[src/rtl/hist_dump_receiver.sv]
// Histogram dump sink: stages each 32-beat frame, checks framing, commits good frames into
// saturating accumulators with a registered read port. Define HIST_PEAK_EN to build the peak tracker.
module hist_dump_receiver #(
    parameter int unsigned NBINS  = 32,
    parameter int unsigned ACC_W  = 8,
    parameter int unsigned FCNT_W = 8
) (
    input  logic              clk,
    input  logic              bin_reset,
    input  logic              s_valid,
    input  logic [7:0]        s_data,
    input  logic              s_last,
    input  logic              clr,
    input  logic              rd_en,
    input  logic [4:0]        rd_addr,
    output logic [ACC_W-1:0]  rd_data,
    output logic              rd_valid,
    output logic              frame_done,
    output logic              frame_err,
    output logic              acc_sat,
    output logic [FCNT_W-1:0] frame_cnt,
    output logic [4:0]        peak_bin,
    output logic [ACC_W-1:0]  peak_val
);

    localparam int unsigned IDX_W = $clog2(NBINS);
    localparam logic [IDX_W-1:0] LastIdx = IDX_W'(NBINS - 1);

    typedef enum logic [1:0] {StIdle, StRecv, StCommit, StDrop} state_e;

    state_e            state_q, state_d;
    logic [IDX_W-1:0]  idx_q, idx_d;
    logic [3:0]        stage_q [NBINS];
    logic [ACC_W-1:0]  acc_q   [NBINS];
    logic [ACC_W-1:0]  acc_d   [NBINS];
    logic [FCNT_W-1:0] cnt_q;
    logic              err_q, sat_q;
    logic [ACC_W-1:0]  rd_data_q;
    logic              rd_valid_q;
    logic              stage_we, err_set, commit, beat_bad, sat_any;

    // idx_q is held at 0 in StIdle/StCommit/StDrop, so a fresh frame always lands at bin 0.
    always_comb begin
        state_d  = state_q;
        idx_d    = idx_q;
        stage_we = 1'b0;
        err_set  = 1'b0;
        commit   = 1'b0;
        beat_bad = (s_data[7:4] != 4'h0) || (s_last != (idx_q == LastIdx));
        unique case (state_q)
            StIdle, StRecv, StCommit: begin
                if (state_q == StCommit) begin
                    commit  = 1'b1;
                    state_d = StIdle;
                end
                if (s_valid) begin
                    stage_we = 1'b1;
                    if (beat_bad) begin
                        err_set = 1'b1;
                        state_d = s_last ? StIdle : StDrop;
                        idx_d   = '0;
                    end else if (s_last) begin
                        state_d = StCommit;
                        idx_d   = '0;
                    end else begin
                        state_d = StRecv;
                        idx_d   = idx_q + 1'b1;
                    end
                end
            end
            StDrop: begin
                if (s_valid && s_last) begin
                    state_d = StIdle;
                end
            end
            default: state_d = StIdle;
        endcase
    end

    // clr wins over a commit in the same cycle.
    always_comb begin
        logic [ACC_W:0]   sum;
        logic [ACC_W-1:0] clipped;
        sat_any = 1'b0;
        for (int i = 0; i < NBINS; i++) begin
            sum     = {1'b0, acc_q[i]} + {{(ACC_W - 3){1'b0}}, stage_q[i]};
            clipped = sum[ACC_W] ? '1 : sum[ACC_W-1:0];
            sat_any = sat_any | sum[ACC_W];
            if (clr) begin
                acc_d[i] = '0;
            end else if (commit) begin
                acc_d[i] = clipped;
            end else begin
                acc_d[i] = acc_q[i];
            end
        end
    end

    always_ff @(posedge clk or posedge bin_reset) begin
        if (bin_reset) begin
            state_q    <= StIdle;
            idx_q      <= '0;
            cnt_q      <= '0;
            err_q      <= 1'b0;
            sat_q      <= 1'b0;
            rd_data_q  <= '0;
            rd_valid_q <= 1'b0;
            for (int i = 0; i < NBINS; i++) begin
                stage_q[i] <= '0;
                acc_q[i]   <= '0;
            end
        end else begin
            state_q    <= state_d;
            idx_q      <= idx_d;
            rd_valid_q <= rd_en;
            if (rd_en) begin
                rd_data_q <= acc_q[rd_addr];
            end
            if (stage_we) begin
                stage_q[idx_q] <= s_data[3:0];
            end
            for (int i = 0; i < NBINS; i++) begin
                acc_q[i] <= acc_d[i];
            end
            if (clr) begin
                cnt_q <= '0;
                sat_q <= 1'b0;
                err_q <= 1'b0;
            end else begin
                if (commit) begin
                    cnt_q <= cnt_q + 1'b1;
                    if (sat_any) begin
                        sat_q <= 1'b1;
                    end
                end
                if (err_set) begin
                    err_q <= 1'b1;
                end
            end
        end
    end

    assign rd_data    = rd_data_q;
    assign rd_valid   = rd_valid_q;
    assign frame_done = commit && !clr;
    assign frame_err  = err_q;
    assign acc_sat    = sat_q;
    assign frame_cnt  = cnt_q;

`ifdef HIST_PEAK_EN
    logic [4:0]       pk_bin_q, pk_bin_d;
    logic [ACC_W-1:0] pk_val_q, pk_val_d;

    // Strict compare keeps the lowest index on ties.
    always_comb begin
        pk_bin_d = '0;
        pk_val_d = acc_d[0];
        for (int i = 1; i < NBINS; i++) begin
            if (acc_d[i] > pk_val_d) begin
                pk_val_d = acc_d[i];
                pk_bin_d = 5'(i);
            end
        end
    end

    always_ff @(posedge clk or posedge bin_reset) begin
        if (bin_reset) begin
            pk_bin_q <= '0;
            pk_val_q <= '0;
        end else if (clr || commit) begin
            pk_bin_q <= pk_bin_d;
            pk_val_q <= pk_val_d;
        end
    end

    assign peak_bin = pk_bin_q;
    assign peak_val = pk_val_q;
`else
    assign peak_bin = '0;
    assign peak_val = '0;
`endif

endmodule
[config.mk]
export PLATFORM = asap7
export DESIGN_NAME = hist_dump_receiver
export DESIGN_NICKNAME = d
export VERILOG_FILES = /design/src/rtl/hist_dump_receiver.sv
export SDC_FILE = /design/constraint.sdc
export NUM_CORES = 1
export LEC_CHECK = 0
export BUFFER_PORTS_ARGS = -buffer_cell BUFx2_ASAP7_75t_R
export CAP_MARGIN = 20
export CORE_MARGIN = 1
export CORE_UTILIZATION = 35
export CORNER = BC
export DETAILED_ROUTE_END_ITERATION = 10
export SYNTH_ARGS = -nofsm -noshare
export SYNTH_HDL_FRONTEND = slang
export SYNTH_SLANG_ARGS = --single-unit
[constraint.sdc]
# times in ps, capacitances in fF
create_clock -name clk -period 1810 [get_ports clk]
set_clock_uncertainty 15 [all_clocks]
set_input_delay 181 -clock clk [delete_from_list [all_inputs] [get_ports clk]]
set_output_delay 181 -clock clk [all_outputs]
set_load 10 [all_outputs]
==> results.md, run 1 <==
- Post-Place Cells: about 3300
- CP max FO: 26
- Critical Path Slowest Stage Cell: OR3x2
- Tmin final: just over 500 ps
- CTS Buf Count: 24
- RSZ-0062 raised after global routing: no
- Clk sinks: ~400
- Clk root buf: BUFx8
- Status: finished with violations
- Fill cell count: 5078
- Crit path largest cell delay: roughly 65 ps
- Yosys top cell area share: 0.426
- Synthesized flop and latch total: 410
- Core Rows: about 120
- Detail Route Antenna Nets: 0
- Die height: about 34 um
- Final net count: 3074
- Post-detail-place hpwl: around 5700 um
- Die X: roughly 34 um
- PnR worst setup slack: 1293 ps
- Most frequent cell after synthesis: DFFASRHQNx1
- CTS Hold Bufs: 0
- Crit Path Class: primary input to output pin
- Setup WS pre-CTS: around 1300 ps
- Power per cell area: 1890 nW/um^2
- Cell area after layout: between 300 and 400 um^2
- Seq/Total Area, Yosys: 0.426
- CP required: 1614 ps
- Largest net degree at the start of global routing: about 120
- Post-CTS Setup Inserts: 0
- CTS H-Tree Depth: 1
- HP Class: flip-flop to flip-flop
- Vias in the first global route: approximately 22000
- Endpoints failing setup: 0
- Vias: 26000
- Number of distinct library cells after synthesis: 37
- Main synth FF type: DFFASRHQNx1
- Max IR drop VDD: between 0.8 and 0.9 mV
- Worst Tran Pin Value: 347 ps
- Largest area contributor in the netlist: DFFASRHQNx1
- Leakage: about 210 nW
- Overflow after GRT: 0
- Failing checks: slew limit
- Cell count of the worst reg-to-reg path: 5
- DR iter-0 viols: ~740
- GRT Util Overall: 0.0869
- Crit end category: output pin
- Die area: 1180 um^2
- RePlAce Congestion: approximately 0.57
- First-pass GRT wire length: ~13000 um
- Diodes inserted: 0
- Drt drc: 0
- Part of the cycle the worst path needs: 0.285
- Layout area overhead: 8.05%
- Share of cells above drive strength 1: 0.223
- Arrival time worst endpoint: 321 ps
- Wire per inst: approximately 2.6 um
- Max Slew Vio Count: between 40 and 50
- # Max-Cap Violations: 0
- Via density: 7.88
- Clk buf depth: 3
- Fin cells: roughly 3300
- CTS tree: done
- Clock transition at the registers of the reported paths: ~13 ps
- Mapped cell area: about 360 um^2
- Hold path cells: 1
- Startpoint Class: primary input
- Syn avg cell area: between 0.1 and 0.15 um^2
- Post-synth ARST share: 1.00
- Post-CTS sizing: 0
- IO Pins: 52
- Initial core utilization: 0.352
- Clk Latency, worst-skew pair: approximately 77 ps
- Final wirelength: 8740 um
- Final hold violations: 0
- Peak Freq: just under 2 GHz
- Core area: a little over 1000 um^2
- First-pass DRT Iterations: 4
- Yosys Warn Count: 1
- Ranking of synthesized cells by area: DFFASRHQNx1 43%, NAND2x1 6.8%, OA211x2 6.2%, OA21x2 5.3%, AO21x1 5.1%
- Area after DPL: approximately 380 um^2
- Synth cell count leaders: 410 x DFFASRHQNx1, 377 x INVx1, 285 x NAND2x1, 212 x AO21x1, 195 x OA211x2
- Cells after synthesis: about 2700
- Setup_tns: 0 ps
- Cell Chain, Critical Path: BUFx3 -> OR3x2 -> INVx2 -> BUFx2
- Slew headroom: -0.0850
- Quantity of I/O buffers inserted on ports: 38
## routing by layer
| layer | global-route usage | wire length [um] | vias to the layer above |
|---|---|---|---|
| M1 | - | - | 9042 |
| M2 | 0.226 | 3540 | 15400 |
| M3 | 0.171 | 4210 | 1561 |
| M4 | 0.0185 | 887 | 82 |
| M5 | 0.00967 | 100 | 0 |
| M6 | 0 | 0 | 0 |
| M7 | 0 | 0 | - |
## placed cells by master, fill, tap and decap left out, drive strengths merged
cell / count
OR4: 27
AOI221: 1
NOR2: 115
CKINVDC: 1
OR5: 14
NAND2: 286
AND2: 26
AOI211: 22
OR3: 152
AO221: 41
BUF: 90
OA21: 190
MAJ: 64
OA211: 195
TIEHI: 410
AO32: 1
AND5: 2
AND3: 65
FA: 64
OAI21: 70
AND4: 7
INV: 385
TIELO: 13
OR2: 52
XNOR2: 36
AO21: 212
AOI21: 56
DFFASRHQN: 410
## cells by family (layout without fill, tap and decap cells)
group	count (synthesis)	after routing	share of synthesized area
buffers and inverters	557	476	0.0825
other	2	423	0.000240
AOI/OAI and AO/OA	788	788	0.234
DFF	410	410	0.426
and+or+nand+nor	746	746	0.182
xor gates and xnor gates	36	36	0.0159
adders and majority gates	128	128	0.0588
## flip-flops by register name, indices dropped and copies added, names as in the netlist
signal     flops
acc_sat        1
acc_q        256
rd_valid       1
frame_err      1
frame_cnt      8
idx_q          5
rd_data        8
stage_q      128
state_q        2
## path summary, 6_finish.rpt
| path | from | endpoint | slack, ps |
|---|---|---|---|
| setup / recovery | clr | frame_done | 1293 |
| hold / removal | acc_q[7] | acc_q[7] | 28 |
| setup reg to reg | state_q[1] | acc_q[25] | 1439 |
| hold reg to reg | acc_q[7] | acc_q[7] | 28 |
| max in group asynchronous | bin_reset | acc_q[136] | 1509 |
| min in group asynchronous | bin_reset | acc_q[116] | 102 |
## where the power goes
| part | switching [W] | internal [W] | total (W) |
|---|---|---|---|
| logic | 0.000109 | 0.0000829 | 0.000192 |
| clock network | 0.000130 | 0.000148 | 0.000278 |
| registers | 0.0000202 | 0.000254 | 0.000275 |
## final cells by class
type / count / area, um^2 / share of cell area
clock buffers: 35 / 9.40 / 0.0239
clock inverters: 7 / 0.831 / 0.00211
inverters: 379 / 16.7 / 0.0423
multi-input cells: 1698 / 179 / 0.455
flip-flops and latches: 410 / 155 / 0.394
well taps: 298 / 8.69 / 0.0220
tie cells: 423 / 18.5 / 0.0469
repair buffers: 55 / 5.37 / 0.0136
## critical path: cells and delay by family
| kind | cells | cell delay, ps |
|---|---|---|
| buf+inv | 3 | 60 |
| simple gates | 1 | 65 |
## stage by stage
stage	util	hold WS [ps]	total power, W
final	0.381	27.8	0.000745
after global routing	0.381	29.5	0.000766
after CTS	0.380	27.6	0.000744
after detailed placement	0.370	26.9	0.000470
after global placement	0.370	27.1	0.000469
after floorplan	-	25.3	0.000453
Note: power is estimated with default switching activity, not from simulation.
==> run 2: changes to the inputs <==
- ABC_AREA: unset -> 1
- clock period: 1810 -> 470 ps (I/O delays scaled with it)
==> run 2 against run 1 <==
  * The flow now finishes without violations
  * Sequential power grew to 3.5 times the previous value
  * Sequential share of layout area is 2.4 points lower
  * Hold slack worse by 21 ps
  * Setup slack got worse by 1200 ps
  * Die area grew 6.1%
  * Global-route usage up 0.16 points
  * Final cell count increased by 6.9%
  * Power grew to 3.6 times the previous value
  * Via count increased by 3.8%
  * Largest cell class unchanged
  * Highest routed layer unchanged
==> results.md, run 2 <==
- Status: finished clean
- Diodes inserted: 0 (unchanged)
- Synthesized flop and latch total: 410 (unchanged)
- Overflow after GRT: 0 (unchanged)
- # Max-Cap Violations: 0 (unchanged)
- Largest area contributor in the netlist: DFFASRHQNx1
- Clk sinks: 410 (unchanged)
- Slew headroom: 0.126 (+0.210)
- Post-synth ARST share: 1.00 (unchanged)
- Setup_tns: 0 ps (unchanged)
- Vias: 27000 (+3.8%)
- Quantity of I/O buffers inserted on ports: 38 (unchanged)
- CTS tree: done
- Most frequent cell after synthesis: DFFASRHQNx1
- Largest regs: acc_q: 256 flops, stage_q: 128 flops
- Final Util: 0.380 (-0.000423)
- DR iter-0 viols: 596 (-19%)
- CTS H-Tree Depth: 1 (unchanged)
- Detail Route Antenna Nets: 0 (unchanged)
- Worst Tran Pin Value: 280 ps (-67.4 ps)
- Clk buf depth: 3 (unchanged)
- Core area: 1100 um^2 (+6.7%)
- Vias in the first global route: 23200 (+6.1%)
- Arrival time worst endpoint: 395 ps (+74 ps)
- IO Pins: 52 (unchanged)
- HP Class: primary input to flip-flop
- Most flop-heavy register: acc_q
- Drt drc: 0 (unchanged)
- CP max FO: 48 (+85%)
- Die X: 35.3 um (+3.0%)
- Tmin final: roughly 350 ps
- Post-CTS sizing: 0 (unchanged)
- Power per cell area: 6310 nW/um^2 (+230%)
- Syn avg cell area: 0.137 um^2 (+0.22%)
- Peak Freq: 2.84 GHz
- Max IR drop VDD: 2.71 mV (+230%)
- Crit Path Class: flip-flop to flip-flop
- Final net count: 3290 (+7.0%)
- Core Rows: 123 (+3.4%)
- Endpoints failing setup: 0 (unchanged)
- Die height: 35.3 um (+3.0%)
- RePlAce Congestion: 0.563 (-1.6%)
- R2R setup slack: 118 ps (-1321 ps)
- Post-detail-place hpwl: 6170 um (+8.9%)
- CTS Hold Bufs: 24 (+24)
- Max Slew Vio Count: 0 (-100%)
- Number of distinct library cells after synthesis: 39 (+5.4%)
- Largest net degree at the start of global routing: 119 (-4.0%)
- Share of cells above drive strength 1: 0.199 (-0.0240)
- Clk root buf: BUFx8
- First-pass GRT wire length: 13800 um (+6.3%)
- CTS Buf Count: 24 (unchanged)
- Mapped cell area: 388 um^2 (+6.5%)
- First-pass DRT Iterations: 4 (unchanged)
- Max reg flops: 256 (unchanged)
- Post-CTS Setup Inserts: 0 (unchanged)
- Synth cell count leaders: 410 x DFFASRHQNx1, 347 x AO21x1, 302 x NAND2x1, 293 x INVx1, 261 x OA21x2
- Final wirelength: 9340 um (+6.8%)
- Most frequent cells in the layout: 410 x DFFASRHQNx1, 410 x TIEHIx1, 347 x AO21x1, 302 x NAND2x1, 291 x INVx1
- Cells after synthesis: 2833 (+6.2%)
- Via density: 7.66 (-2.8%)
- Die area: 1250 um^2 (+6.1%)
- Leakage: 216 nW (+4.5%)
- Yosys Warn Count: 1 (unchanged)
- Initial core utilization: 0.352 (-0.000622)
- Part of the cycle the worst path needs: 0.749
- Ranking of synthesized cells by area: DFFASRHQNx1 40%, AO21x1 7.8%, OA21x2 6.9%, NAND2x1 6.8%, NOR2x1 5.6%
- Crit end category: flip-flop
- Yosys top cell area share: 0.400 (-0.0259)
- Final total power: 0.00265 W (+260%)
- Final hold violations: 0 (unchanged)
- Layout area overhead: 8.12% (about the same)
- CP required: 513 ps (-1101 ps)
- RSZ-0062 raised after global routing: no
- Wire per inst: 2.64 um (about the same)
- Seq/Total Area, Yosys: 0.400 (-0.0259)
- Main synth FF type: DFFASRHQNx1
- Startpoint Class: flip-flop
- Cell count of the worst reg-to-reg path: 7 (+2)
- GRT Util Overall: 0.0885 (+0.00164)
- Hold path cells: 3 (+2)
- Clock transition at the registers of the reported paths: 14 ps (about the same)
- Clk Latency, worst-skew pair: 76 ps (about the same)
==> run 2: cell count changes after synthesis, sizes merged, moves of 32 or more <==
cell,previous run,this run
AO21,212,347
AO22,0,96
AO221,41,0
AOI21,56,24
MAJ,64,0
NAND2,286,320
NOR2,115,256
OA21,190,261
OA211,195,13
OAI21,70,155
OAI22,0,110
OR3,152,2
XOR2,0,32
==> run 2: metal layers <==
| metal | GRT usage | wire length, um | up-vias |
|---|---|---|---|
| M4 | 0.0111 | 743 | 68 |
| M3 | 0.180 | 4610 | 1337 |
| M7 | 0 | 0 | - |
| M2 | 0.232 | 3890 | 16000 |
| M1 | - | - | 9642 |
| M5 | 0.00779 | 92 | 0 |
| M6 | 0 | 0 | 0 |
==> run 2: logic make-up after synthesis <==
logic type / share of synthesized area
buffers and inverters: 0.0775
flip-flops: 0.400
AND/OR/NAND/NOR: 0.176
AO/OA/AOI/OAI: 0.287
XOR/XNOR: 0.0252
other: 0.000225
adder cells (fa/ha/maj): 0.0336
==> run 2: path summary, 6_finish.rpt <==
| kind | from | endpoint |
|---|---|---|
| worst max-delay path | state_q[1] | acc_q[86] |
| worst min register to register | frame_err | frame_err |
| worst max register to register | state_q[1] | acc_q[86] |
| min in group asynchronous | bin_reset | acc_q[65] |
| max in group asynchronous | bin_reset | acc_q[139] |
| worst min-delay path | s_data[0] | stage_q[28] |
==> run 2: layout make-up <==
type / instances / area [um^2]
Tap cell: 308 / 8.98
Clock buffer: 37 / 9.45
Multi-Input combinational cell: 1910 / 203
Inverter: 353 / 16.8
Timing Repair Buffer: 85 / 7.30
Fill cell: 5421 / 685
Sequential cell: 410 / 155
Clock inverter: 6 / 0.510
Tie cell: 423 / 18.5
==> run 2: worst max-delay path, stage by stage (launching register included) <==
cell         delay (ps)
DFFASRHQNx1          55
INVx1                13
AND3x4               40
INVx3                68
BUFx6f               43
AO21x1               21
AO21x1               18
OAI21x1               6
==> run 2: metrics by stage <==
step	hold WS (ps)	worst slack [ps]	cell area, um^2	instances
floorplan	22.0	17.4	407	3254
global placement	24.8	116	408	3465
detailed placement	25.3	111	408	3465
CTS	0.107	133	420	3532
global route	2.04	116	420	3532
finish	7.05	118	420	3532
==> run 2: where the power goes <==
part / switching, W / leakage, nW / internal, W
logic: 0.000376 / 163 / 0.000239
registers: 0.0000699 / 43.9 / 0.000904
clock network: 0.000493 / 9.63 / 0.000567
==> run 3: changes to the inputs <==
- clock period: 470 -> 320 ps (I/O delays scaled with it)
==> run 3 against run 2 <==
  * Critical path type is now flip-flop to output pin
  * Final cell count is 1.5% higher
  * Critical endpoint is now frame_done
  * Largest cell class unchanged
  * Sequential share of layout area is 0.42 points lower
  * Combinational power is 50% higher
  * Via count is 1.4% higher
  * Hold slack worse by 1.6 ps
  * First-iteration DRC count is 0.84% higher
==> results.md, run 3 (synthesis results as in run 2) <==
- Status: finished clean
- Max IR drop VDD: 5.11 mV (+89%)
- # Max-Cap Violations: 0 (unchanged)
- Post-CTS Setup Inserts: 0 (unchanged)
- Leakage: 220 nW (+1.8%)
- Share of cells above drive strength 1: 0.212 (+0.0132)
- CP Launch Point: state_q[1]
- Die height: 35.3 um (unchanged)
- Hold path cells: 4 (+1)
- Seq pwr share: 0.365 (-0.003)
- HP Class: primary input to flip-flop
- Largest regs: acc_q: 256 flops, stage_q: 128 flops
- Quantity of I/O buffers inserted on ports: 38 (unchanged)
- Fill cell count: 5367 (-1.0%)
- Vias: 27400 (+1.4%)
- Arrival time worst endpoint: 255 ps (-139 ps)
- Core area: 1100 um^2 (unchanged)
- Final hold violations: 0 (unchanged)
- Cell Chain, Critical Path: INVx1 -> AND3x4 -> BUFx3 -> BUFx2
- Detail Route Antenna Nets: 0 (unchanged)
- Largest net degree at the start of global routing: 119 (unchanged)
- PnR worst setup slack: 17.7 ps (-100 ps)
- Crit path largest cell delay: 56 ps (-12 ps)
- DR iter-0 viols: 601 (+0.84%)
- CTS H-Tree Depth: 1 (unchanged)
- Slew headroom: 0.466 (+0.341)
- GRT Util Overall: 0.0884 (-0.000142)
- Most frequent cells in the layout: 410 x DFFASRHQNx1, 410 x TIEHIx1, 347 x AO21x1, 302 x NAND2x1, 291 x INVx1
- CTS tree: done
- Clk buf depth: 3 (unchanged)
- Wire per inst: 2.60 um (-1.8%)
- Combinational Power Share: 0.236 (+0.004)
- Crit Path Class: flip-flop to output pin
- Clk sinks: 410 (unchanged)
- Setup_tns: 0 ps (unchanged)
- Layout area overhead: 9.35%
- First-pass GRT wire length: 13800 um (+0.10%)
- Die X: 35.3 um (unchanged)
- Part of the cycle the worst path needs: 0.945
- Max Slew Vio Count: 0 (unchanged)
- CP max FO: 27 (-44%)
- Power share of the clock group: 0.398 (-0.002)
- Hold Startpoint: s_data[3]
- Power per cell area: 9200 nW/um^2 (+46%)
- Startpoint Class: flip-flop
- First-pass DRT Iterations: 4 (unchanged)
- Clock transition at the registers of the reported paths: 14 ps (about the same)
- Cell count of the worst reg-to-reg path: 12 (+5)
- Final wirelength: 9310 um (-0.31%)
- RSZ-0062 raised after global routing: no
- Cell area after layout: 425 um^2 (+1.1%)
- Crit end category: output pin
- Most flop-heavy register: acc_q
- Initial core utilization: 0.352 (unchanged)
- Endpoints failing setup: 0 (unchanged)
- Int Pwr: 0.00250 W (+46%)
- Via density: 7.65 (about the same)
- Max reg flops: 256 (unchanged)
- Drt drc: 0 (unchanged)
- Setup WS pre-CTS: 36.6 ps (-74.5 ps)
- Core Rows: 123 (unchanged)
- CTS Buf Count: 24 (unchanged)
- Diodes inserted: 0 (unchanged)
- Area after DPL: 412 um^2 (+0.82%)
- FF+latch area: 155 um^2 (unchanged)
- Tmin final: roughly 300 ps
- Worst R2R Start: acc_q[32]
- Peak Freq: approximately 3.3 GHz
- Clk Latency, worst-skew pair: 76 ps (about the same)
- IO Pins: 52 (unchanged)
- Final net count: 3343 (+1.6%)
- Worst Tran Pin Value: 171 ps (-109 ps)
- Switching Fraction: 0.361 (+0.00623)
- Overflow after GRT: 0 (unchanged)
- Multi-input combinational cell area: 203 um^2 (unchanged)
- Critical Path Slowest Stage Cell: DFFASRHQNx1
- Vias in the first global route: 23300 (+0.63%)
- CP required: 273 ps (-240 ps)
- RePlAce Congestion: 0.576 (+2.4%)
- Die area: 1250 um^2 (unchanged)
- Clk root buf: BUFx8
- Post-detail-place hpwl: 6370 um (+3.2%)
- P_sw: 0.00141 W (+50%)
[run 3: critical path: cells and delay by family, from the launching register on]
kind,cells,cell delay (ps)
DFF,1,56
buffers and inverters,3,85
and+or+nand+nor,1,25
[run 3: routing by layer]
layer  wire length, um  share of wire  GRT usage  vias to the layer above
M2                3850           0.41      0.234                    16100
M1                   -              -          -                     9745
M5                 109          0.012    0.00818                        0
M3                4440           0.48      0.174                     1508
M6                   0              0          0                        0
M4                 912          0.098     0.0161                       58
M7                   0              0          0                        -
[run 3: worst paths after layout]
check | endpoint | slack [ps]
min in group asynchronous | acc_q[106] | 22
max in group asynchronous | acc_q[239] | 198
hold / removal | stage_q[7] | 5
hold reg to reg | acc_q[218] | 26
setup / recovery | frame_done | 18
setup reg to reg | acc_sat | 33
[run 3: power by group through the flow]
stage | Combinational, W | Clock [W] | Sequential, W
finish | 0.000923 | 0.00156 | 0.00143
CTS | 0.000920 | 0.00157 | 0.00143
detailed placement | 0.000905 | 0 | 0.00146
floorplan | 0.000822 | 0 | 0.00144
global route | 0.000965 | 0.00162 | 0.00143
global placement | 0.000903 | 0 | 0.00146
[run 3: repair_timing]
item,4_1_cts,5_1_grt
hold endpoints to repair,175,0
hold buffers,43,0
gates resized for setup,0,0
[run 3: area by class of cell]
class,count,area share
tie cells,423,0.0436
well taps,308,0.0211
clock inverters,12,0.00264
multi-input cells,1910,0.478
repair buffers,138,0.0283
inverters,353,0.0397
flip-flops and latches,410,0.366
clock buffers,32,0.0209
[run 3: per-stage QoR]
| step | hold WS [ps] | util | total power, W | cells |
|---|---|---|---|---|
| floorplan | 7.03 | - | 0.00226 | 3254 |
| global placement | 25.1 | 0.373 | 0.00236 | 3499 |
| detailed placement | 25.0 | 0.373 | 0.00236 | 3499 |
| CTS | 0.256 | 0.384 | 0.00392 | 3586 |
| global route | 2.74 | 0.384 | 0.00402 | 3586 |
| finish | 5.45 | 0.384 | 0.00391 | 3586 |
